[src/rtl/instr_fetch.sv]
// instr_fetch: sequential instruction fetch with redirect, stall and optional jump pre-decode
// Ports: clk/rst (sync, active-high); rom_address/rom_instruction to a combinational
// instruction memory of ROM_DEPTH words; redirect_valid/redirect_pc restart fetch;
// out_valid/out_ready/out_instr/out_pc is the fetched-word handshake; fetch_err is a
// sticky out-of-range flag. Define FETCH_JUMP_PREDECODE_EN to follow direct jumps at fetch.
module instr_fetch #(
  parameter int ROM_DEPTH = 1001
) (
  input  logic        clk,
  input  logic        rst,
  output logic [31:0] rom_address,
  input  logic [31:0] rom_instruction,
  input  logic        redirect_valid,
  input  logic [31:0] redirect_pc,
  output logic        out_valid,
  input  logic        out_ready,
  output logic [31:0] out_instr,
  output logic [31:0] out_pc,
  output logic        fetch_err
);
  typedef enum logic [1:0] {IDLE, RUN, FLUSH} state_t;
  localparam logic [31:0] DEPTH = 32'(ROM_DEPTH);
  localparam logic [31:0] LAST = 32'(ROM_DEPTH - 1);
  state_t state_q, state_d;
  logic [31:0] pc_q, pc_d, out_instr_q, out_instr_d, out_pc_q, out_pc_d;
  logic out_valid_q, out_valid_d, fetch_err_q, fetch_err_d;
  logic [31:0] seq_pc, fetch_pc;
  logic fetch_oob, capture, redirect_oob;
  assign seq_pc = (pc_q == LAST) ? '0 : pc_q + 32'd1;
`ifdef FETCH_JUMP_PREDECODE_EN
  logic is_jump;
  logic [31:0] jump_pc;
  assign is_jump = rom_instruction[31:26] == 6'b000010;
  assign jump_pc = {pc_q[31:26], rom_instruction[25:0]};
  assign fetch_oob = is_jump && (jump_pc >= DEPTH);
  assign fetch_pc = is_jump ? (fetch_oob ? '0 : jump_pc) : seq_pc;
`else
  assign fetch_oob = 1'b0;
  assign fetch_pc = seq_pc;
`endif
  assign redirect_oob = redirect_pc >= DEPTH;
  assign capture = (state_q == RUN) && (!out_valid_q || out_ready);
  always_comb begin
    state_d = state_q;
    pc_d = pc_q;
    out_instr_d = out_instr_q;
    out_pc_d = out_pc_q;
    out_valid_d = out_valid_q;
    fetch_err_d = fetch_err_q;
    if (redirect_valid) begin
      state_d = FLUSH;
      pc_d = redirect_oob ? '0 : redirect_pc;
      out_valid_d = 1'b0;
      fetch_err_d = fetch_err_q | redirect_oob;
    end else if (state_q != RUN) begin
      state_d = RUN;
    end else if (capture) begin
      out_instr_d = rom_instruction;
      out_pc_d = pc_q;
      out_valid_d = 1'b1;
      pc_d = fetch_pc;
      fetch_err_d = fetch_err_q | fetch_oob;
    end
  end
  always_ff @(posedge clk) begin
    if (rst) begin
      state_q <= IDLE;
      pc_q <= '0;
      out_instr_q <= '0;
      out_pc_q <= '0;
      out_valid_q <= 1'b0;
      fetch_err_q <= 1'b0;
    end else begin
      state_q <= state_d;
      pc_q <= pc_d;
      out_instr_q <= out_instr_d;
      out_pc_q <= out_pc_d;
      out_valid_q <= out_valid_d;
      fetch_err_q <= fetch_err_d;
    end
  end
  assign rom_address = pc_q;
  assign out_valid = out_valid_q;
  assign out_instr = out_instr_q;
  assign out_pc = out_pc_q;
  assign fetch_err = fetch_err_q;
endmodule

[config.mk]
export PLATFORM = asap7
export DESIGN_NAME = instr_fetch
export DESIGN_NICKNAME = d
export VERILOG_FILES = /design/src/rtl/instr_fetch.sv
export SDC_FILE = /design/constraint.sdc
export NUM_CORES = 1
export LEC_CHECK = 0
export BUFFER_PORTS_ARGS = -buffer_cell BUFx2_ASAP7_75t_R
export CAP_MARGIN = 25
export CORE_MARGIN = 3
export CORE_UTILIZATION = 48
export CORNER = TC
export CTS_BUF_LIST = BUFx8_ASAP7_75t_R
export CTS_CLUSTER_DIAMETER = 5
export DETAILED_ROUTE_END_ITERATION = 8
export GPL_ROUTABILITY_DRIVEN = 0
export PLACE_DENSITY_LB_ADDON = 0.3
export SLEW_MARGIN = 15
export SYNTH_ARGS = -nofsm -noshare
export SYNTH_HDL_FRONTEND = slang
export SYNTH_SLANG_ARGS = --single-unit
[constraint.sdc]
# times in ps, capacitances in fF
create_clock -name clk -period 380 [get_ports clk]
set_clock_uncertainty 15 [all_clocks]
set_input_delay 19 -clock clk [delete_from_list [all_inputs] [get_ports clk]]
set_output_delay 19 -clock clk [all_outputs]
set_load 2 [all_outputs]
==> results of run 1 <==
[layout make-up]
cell class / count / area, um^2 / share of cell area
inverter: 105 / 4.61 / 0.0548
timing repair buffer: 205 / 15.2 / 0.181
tap: 84 / 2.45 / 0.0292
multi-input combinational: 290 / 30.4 / 0.362
clock buffer: 10 / 1.75 / 0.0208
clock inverter: 6 / 0.467 / 0.00555
sequential: 100 / 29.2 / 0.347
[power by group through the flow]
stage          registers, mW  clock network (mW)  logic [mW]
6_report               0.330               0.205      0.0795
5_1_grt                0.330               0.217      0.0841
4_1_cts                0.331               0.208      0.0786
3_5_place_dp           0.342                   0      0.0755
3_3_place_gp           0.342                   0      0.0748
2_1_floorplan          0.342                   0      0.0465
[how the worst max path moves through the flow]
| stage | cells past startpoint | from | to | slack [ps] |
|---|---|---|---|---|
| 2_1_floorplan | 7 | rom_address[3] | rom_address[29] | 7 |
| 5_1_grt | 6 | rom_address[0] | rom_address[29] | 1 |
| 6_report | 6 | rom_address[0] | rom_address[29] | 11 |
| 4_1_cts | 6 | rom_address[4] | rom_address[29] | 4 |
| 3_5_place_dp | 6 | rom_address[4] | rom_address[29] | 1 |
| 3_3_place_gp | 6 | rom_address[4] | rom_address[29] | 4 |
[cells by family after synthesis]
group | after synthesis | share of synthesized area
flip-flops | 100 | 0.440
AND/OR/NAND/NOR | 174 | 0.241
buffers and inverters | 134 | 0.101
XOR/XNOR | 19 | 0.0465
AO/OA/AOI/OAI | 97 | 0.171
[critical path, cell delays in order (launching register included)]
cell and delay, ps:
DFFHQNx1 55, OR5x1 65, OR3x2 50, OR5x2 69
OR4x1 55, OAI21x1 16, AND3x2 29
[through the flow]
stage / setup slack (ps) / std cells
floorplan: 7.09 / 524
global placement: 4.11 / 758
detailed placement: 1.12 / 758
CTS: 3.95 / 790
global route: 1.25 / 800
finish: 10.7 / 800
[registers in the layout (all words and copies together) (netlist names)]
name         count
out_instr       32
out_pc          32
rom_address     32
state_q          2
fetch_err        1
out_valid        1
[layer usage]
metal	GRT usage	wire, um	vias to the layer above
M1	-	-	2111
M2	0.138	643	2733
M3	0.116	740	390
M4	0.0410	261	135
M5	0.0381	163	4
M6	0	0	0
M7	0	0	-
[repair_timing]
item	CTS	global route
resized for setup	0	2
hold endpoints to repair	12	10
endpoints found under the setup margin	0	1
hold buffers	16	10
[cells in the mapped netlist]
library cell / count / share of area
NAND2x1: 37 / 0.049
XNOR2x1: 2 / 0.0053
OAI21x1: 3 / 0.0053
AOI22x1: 1 / 0.0022
AO221x1: 3 / 0.0066
AND4x1: 8 / 0.012
AND3x2: 1 / 0.0015
OA211x2: 65 / 0.11
OA21x2: 11 / 0.017
AOI21x1: 1 / 0.0018
AND2x2: 23 / 0.030
AO32x1: 6 / 0.011
AO21x1: 4 / 0.0053
NOR2x1: 4 / 0.0053
XNOR2x2: 16 / 0.039
BUFx3: 1 / 0.0013
AO22x1: 2 / 0.0040
OR4x1: 18 / 0.028
OR5x1: 7 / 0.012
NOR3x1: 2 / 0.0048
INVx1: 105 / 0.069
XOR2x2: 1 / 0.0024
AO31x2: 1 / 0.0035
OR2x2: 36 / 0.048
BUFx2: 28 / 0.031
AND3x1: 9 / 0.012
OR3x1: 29 / 0.038
DFFHQNx1: 100 / 0.44
==> impl_metrics.ini, run 1 <==
[outcome]
status = completed

[synthesis]
syn-cell-area_um2 = 66.2
synth_warnings = 1
synth_nets = 592
avgSynthCellArea_um2 = 0.126
syn-instance-count = 524
seq_area_frac_synth = 0.440
synth_seq_cells = 100
yosysUniqueCellTypes = 28

[global_routing]
grt_max_degree = 66
grt-ovfl-total = 0
grt.total_usage = 0.0672
grt_pass1_vias = 5008
grt_pass1_wl_um = 2710

[sta]
drv_slew = 0
worst_pin_slew_ps = 148
rsz0062_at_grt = false
finalCritPeriodShare = 0.972
min_period_ps = 369
setup_violations = 0
relSlewSlack = 0.538
fmax_mhz = 2710
fin_setup_tns_ps = 0
whs_ps = 2.37
finalHoldViolCount = 0

[cells_and_area]
syn_to_final_growth_pct = 26.9
post-route-util = 0.632
postLayoutCellArea_um2 = 84.0
final_common_cell = BUFx2
final_cell_mix = 191 x BUFx2, 104 x INVx1, 100 x DFFHQNx1
final_layout_size_suffix_gt1_frac = 0.528
final_nets = 779
fill_cells = 741
n_antenna_cell = 0

[hold_path]
min_from = rom_instruction[22]
holdPathStages = 3
holdPathEnd = out_instr[22]
hp-class = primary input to flop

[drt]
drtAntennaViolNets = 0
drt_first_pass_iters = 4
routed-via-count = 5373
via_per_inst = 6.72
wl_per_cell_um = 2.26
dr.first_iter.drc_count = 205
drc = 0
drt-total-wl_um = 1810

[clock_tree]
clk_pin_slew_ps = 19
htreeDepth = 3
cts_buffers = 9
cts_max_path_buffers = 2
clock-sinks = 100
cts_setup_buffers = 0
clock_latency_ps = 56
cts_tree = built
cts_root_buffer = BUFx8

[pwr]
power.switching_uw = 152
finalPower_uw = 615
switching_share = 0.247
power.leakage_nw = 85.1
peakVddDrop_v = 0.00338
combPwrFrac = 0.129
seqPwrFrac = 0.537
power_density_nw_per_um2 = 7320
p_int_uw = 463
pwr-share-clk = 0.334

[floorplanning]
rows = 42
die_area_um2 = 315
core_um2 = 133
io_pins = 166
die-width_um = 17.7
start_util = 0.498
die_h_um = 17.7

[critical_path]
rr_endpoint = rom_address[29]
cp.required_ps = 408
reg2reg_depth = 6
criticalPathCategory = flop to flop
end_kind = flop
worstPathArrival_ps = 397
reg2reg_from = rom_address[0]
reg2reg_slack_ps = 11
start_kind = flop
path_max_fanout = 8

[place]
dp_hpwl_um = 1430
io_buffers = 165
postPlaceCellArea_um2 = 79.9

[job]
cap_violations = 0
(Power assumes the default switching activity.)
==> inputs of run 2 (changes only) <==
--- a/config.mk
+++ b/config.mk
@@ -7,7 +7,7 @@
 export LEC_CHECK = 0
 export BUFFER_PORTS_ARGS = -buffer_cell BUFx2_ASAP7_75t_R
 export CAP_MARGIN = 25
-export CORE_MARGIN = 3
+export CORE_MARGIN = 1
 export CORE_UTILIZATION = 48
 export CORNER = TC
 export CTS_BUF_LIST = BUFx8_ASAP7_75t_R
==> impl_metrics.ini, run 2 (synthesized netlist as in run 1, its figures left out) <==
[critical_path]
end_kind = flop
cp.required_ps = 407
path_max_fanout = 8
start_kind = flop
reg2reg_slack_ps = 18
criticalPathCategory = flop to flop
worstPathArrival_ps = 389

[pwr]
combPwrFrac = 0.127
finalPower_uw = 607
power.leakage_nw = 84.5
power_density_nw_per_um2 = 7270
pwr-share-clk = 0.328
switching_share = 0.241
peakVddDrop_v = 0.00333
seqPwrFrac = 0.545
p_int_uw = 460
power.switching_uw = 146

[global_routing]
grt_max_degree = 75
grt.total_usage = 0.0932
grt_pass1_vias = 5040
grt_pass1_wl_um = 2330
grt-ovfl-total = 0

[sta]
drv_slew = 0
min_period_ps = 362
setup_violations = 0
fmax_mhz = 2760
worst_pin_slew_ps = 223
finalHoldViolCount = 0
finalCritPeriodShare = 0.953
fin_setup_tns_ps = 0
relSlewSlack = 0.303
rsz0062_at_grt = false

[place]
postPlaceCellArea_um2 = 80.0
dp_hpwl_um = 1090
io_buffers = 165
dp.cells = 761

[cells_and_area]
final_nets = 773
final_common_cell = BUFx2
postLayoutCellArea_um2 = 83.4
post-route-util = 0.613
final_cells = 795
n_antenna_cell = 0
fill_cells = 734
final_cell_mix = 184 x BUFx2, 105 x INVx1, 100 x DFFHQNx1
final_layout_size_suffix_gt1_frac = 0.519
syn_to_final_growth_pct = 26.0

[drt]
drt-total-wl_um = 1470
drt_first_pass_iters = 4
dr.first_iter.drc_count = 144
drc = 0
via_per_inst = 6.75
wl_per_cell_um = 1.84
routed-via-count = 5370
drtAntennaViolNets = 0

[job]
cap_violations = 0

[clock_tree]
clock_latency_ps = 55
cts_root_buffer = BUFx8
cts_tree = built
clk_pin_slew_ps = 18
clock-sinks = 100
htreeDepth = 3
cts_setup_buffers = 0
cts_max_path_buffers = 2
cts_buffers = 9

[floorplanning]
rows = 43
core_um2 = 136
start_util = 0.487
die_area_um2 = 189
die-width_um = 13.7
io_pins = 166
die_h_um = 13.7

[hold_path]
hp-class = primary input to flop

[outcome]
status = completed
==> run 2: cell count changes in the layout (fill, tap and decap cells not counted), sizes merged <==
cell | previous run | this run
INV | 111 | 110
BUF | 215 | 209
==> run 2: worst max-delay path, cell delays in order, from the launching register on <==
cell	delay, ps
DFFHQNx1	59
OR5x1	57
OR3x1	39
OR5x1	74
OR4x1	58
OAI21x1	16
AND3x2	29
==> run 2: metal layers <==
metal / vias to the layer above / wire length (um) / GRT usage
M4: 98 / 155 / 0.0335
M1: 2096 / - / -
M2: 2787 / 574 / 0.209
M7: - / 0 / 0
M5: 0 / 85 / 0.0458
M3: 389 / 651 / 0.172
M6: 0 / 0 / 0
==> run 2: stage by stage <==
step	setup WS (ps)	hold slack, ps
2_1_floorplan	7.09	11.8
3_3_place_gp	24.0	32.5
3_5_place_dp	19.2	32.1
4_1_cts	20.8	0.882
5_1_grt	13.4	0.102
6_report	17.8	2.61
==> run 2: power by group through the flow <==
stage / clock, mW / sequential, mW / combinational (mW)
after floorplan: 0 / 0.342 / 0.0465
after global placement: 0 / 0.342 / 0.0731
after detailed placement: 0 / 0.342 / 0.0736
after CTS: 0.201 / 0.331 / 0.0765
after global routing: 0.211 / 0.331 / 0.0809
final: 0.199 / 0.331 / 0.0769
==> run 2: repair_timing <==
action                                 CTS  global route
gates resized for setup                  0             0
endpoints found under the hold margin   10             4
hold buffers                            15             4
==> run 2: final cells by class <==
type | instances | area [um^2] | share of cell area
multi-input combinational | 290 | 30.3 | 0.364
sequential | 100 | 29.2 | 0.349
timing repair buffer | 199 | 14.7 | 0.176
inverter | 105 | 4.61 | 0.0552
tap | 86 | 2.51 | 0.0301
clock buffer | 10 | 1.75 | 0.0210
clock inverter | 5 | 0.350 | 0.00419
==> run 2: final timing paths <==
| check | from | to | depth (start not counted) |
|---|---|---|---|
| min | rom_instruction[25] | out_instr[25] | 3 |
| min reg2reg | fetch_err | fetch_err | 2 |
| max | rom_address[4] | rom_address[29] | 6 |
| max reg2reg | rom_address[4] | rom_address[29] | 6 |
==> inputs of run 3 (changes only) <==
--- a/config.mk
+++ b/config.mk
@@ -8,12 +8,13 @@
 export BUFFER_PORTS_ARGS = -buffer_cell BUFx2_ASAP7_75t_R
 export CAP_MARGIN = 25
 export CORE_MARGIN = 1
-export CORE_UTILIZATION = 48
+export CORE_UTILIZATION = 35
 export CORNER = TC
 export CTS_BUF_LIST = BUFx8_ASAP7_75t_R
 export CTS_CLUSTER_DIAMETER = 5
 export DETAILED_ROUTE_END_ITERATION = 8
 export GPL_ROUTABILITY_DRIVEN = 0
+export HOLD_SLACK_MARGIN = 3.0
 export PLACE_DENSITY_LB_ADDON = 0.3
 export SLEW_MARGIN = 15
 export SYNTH_ARGS = -nofsm -noshare
==> impl_metrics.ini, run 3 (synthesized netlist as in run 1, its figures left out) <==
[drt]
drt_first_pass_iters = 3
via_per_inst = 6.48
drc = 0
drtAntennaViolNets = 0
drt-total-wl_um = 1600
routed-via-count = 5426
wl_per_cell_um = 1.92
dr.first_iter.drc_count = 104

[outcome]
status = completed

[sta]
fmax_mhz = 2700
drv_slew = 0
layout_setup_ws_ps = 9.59
relSlewSlack = 0.488
whs_ps = 5.71
min_period_ps = 370
setup_violations = 0
finalCritPeriodShare = 0.975
rsz0062_at_grt = false
worst_pin_slew_ps = 164
fin_setup_tns_ps = 0
finalHoldViolCount = 0

[hold_path]
hp-class = primary input to flop
min_from = rst
holdPathStages = 4
holdPathEnd = rom_address[3]

[cells_and_area]
postLayoutCellArea_um2 = 86.0
final_layout_size_suffix_gt1_frac = 0.537
fill_cells = 908
regArea_um2 = 29.2
multi_input_area_um2 = 30.3
final_nets = 801
syn_to_final_growth_pct = 29.9
final_cell_mix = 212 x BUFx2, 105 x INVx1, 100 x DFFHQNx1
final_common_cell = BUFx2
n_antenna_cell = 0
post-route-util = 0.464

[place]
dp_hpwl_um = 1190
io_buffers = 165
postPlaceCellArea_um2 = 80.5
place_ws_ps = 8.68

[clock_tree]
cts_max_path_buffers = 2
clock_latency_ps = 57
htreeDepth = 3
cts_tree = built
clock-sinks = 100
cts_buffers = 9
clk_pin_slew_ps = 18
ctsResizeCount = 0
cts_root_buffer = BUFx8

[global_routing]
grt.total_usage = 0.0780
grt_pass1_vias = 5107
grt_max_degree = 53
grt-ovfl-total = 0
grt_pass1_wl_um = 2530

[job]
cap_violations = 0

[critical_path]
criticalPathCategory = flop to flop
path_max_fanout = 8
end_kind = flop
worstPathArrival_ps = 398
rr_endpoint = rom_address[29]
cp.required_ps = 408
reg2reg_from = rom_address[4]
reg2reg_slack_ps = 10
reg2reg_depth = 6
start_kind = flop

[pwr]
switching_share = 0.253
seqPwrFrac = 0.539
combPwrFrac = 0.135
pwr-share-clk = 0.326
p_int_uw = 458
power.switching_uw = 155
peakVddDrop_v = 0.00230
power_density_nw_per_um2 = 7120
power.leakage_nw = 86.6

[floorplanning]
rows = 50
die_h_um = 15.8
die-width_um = 15.8
core_um2 = 185
die_area_um2 = 248
io_pins = 166
start_util = 0.358
[run 3: final cells by class]
cell class | count | area share
multi-input combinational | 290 | 0.353
sequential | 100 | 0.339
timing repair buffer | 227 | 0.196
inverter | 105 | 0.0536
tap | 100 | 0.0339
clock buffer | 9 | 0.0183
clock inverter | 6 | 0.00593
[run 3: metal layers]
layer	wire length, um	track usage	part of all wire
M6	0	0	0
M4	169	0.0271	0.11
M5	90	0.0294	0.056
M3	706	0.147	0.44
M2	638	0.179	0.40
M7	0	0	0
[run 3: what timing repair did]
item | 4_1_cts | 5_1_grt
endpoints found under the hold margin | 43 | 0
hold buffers | 47 | 0
setup buffers | 0 | 0
[run 3: how the worst max path moves through the flow]
stage | start | endpoint | slack (ps)
final | rom_address[4] | rom_address[29] | 10
after global routing | rom_address[4] | rom_address[29] | 1
after CTS | rom_address[4] | rom_address[29] | 11
after global placement | rom_address[4] | rom_address[29] | 13
after detailed placement | rom_address[4] | rom_address[29] | 9
after floorplan | rom_address[3] | rom_address[29] | 7
[run 3: critical path, cell delays in order, from the launching register on]
cell,delay [ps]
DFFHQNx1,58
OR5x1,65
OR3x1,39
OR5x1,74
OR4x1,58
OAI21x1,17
AND3x2,29
[run 3: power groups by stage]
stage	Clock, mW	Combinational [mW]	Sequential (mW)
after floorplan	0	0.0465	0.342
after global placement	0	0.0743	0.342
after detailed placement	0	0.0747	0.342
after CTS	0.204	0.0833	0.330
after global routing	0.213	0.0872	0.330
final	0.200	0.0827	0.330
[run 3: through the flow]
step                power [mW]  cells
floorplan                0.388    524
global placement         0.416    775
detailed placement       0.417    775
CTS                      0.618    837
global route             0.630    837
finish                   0.613    837
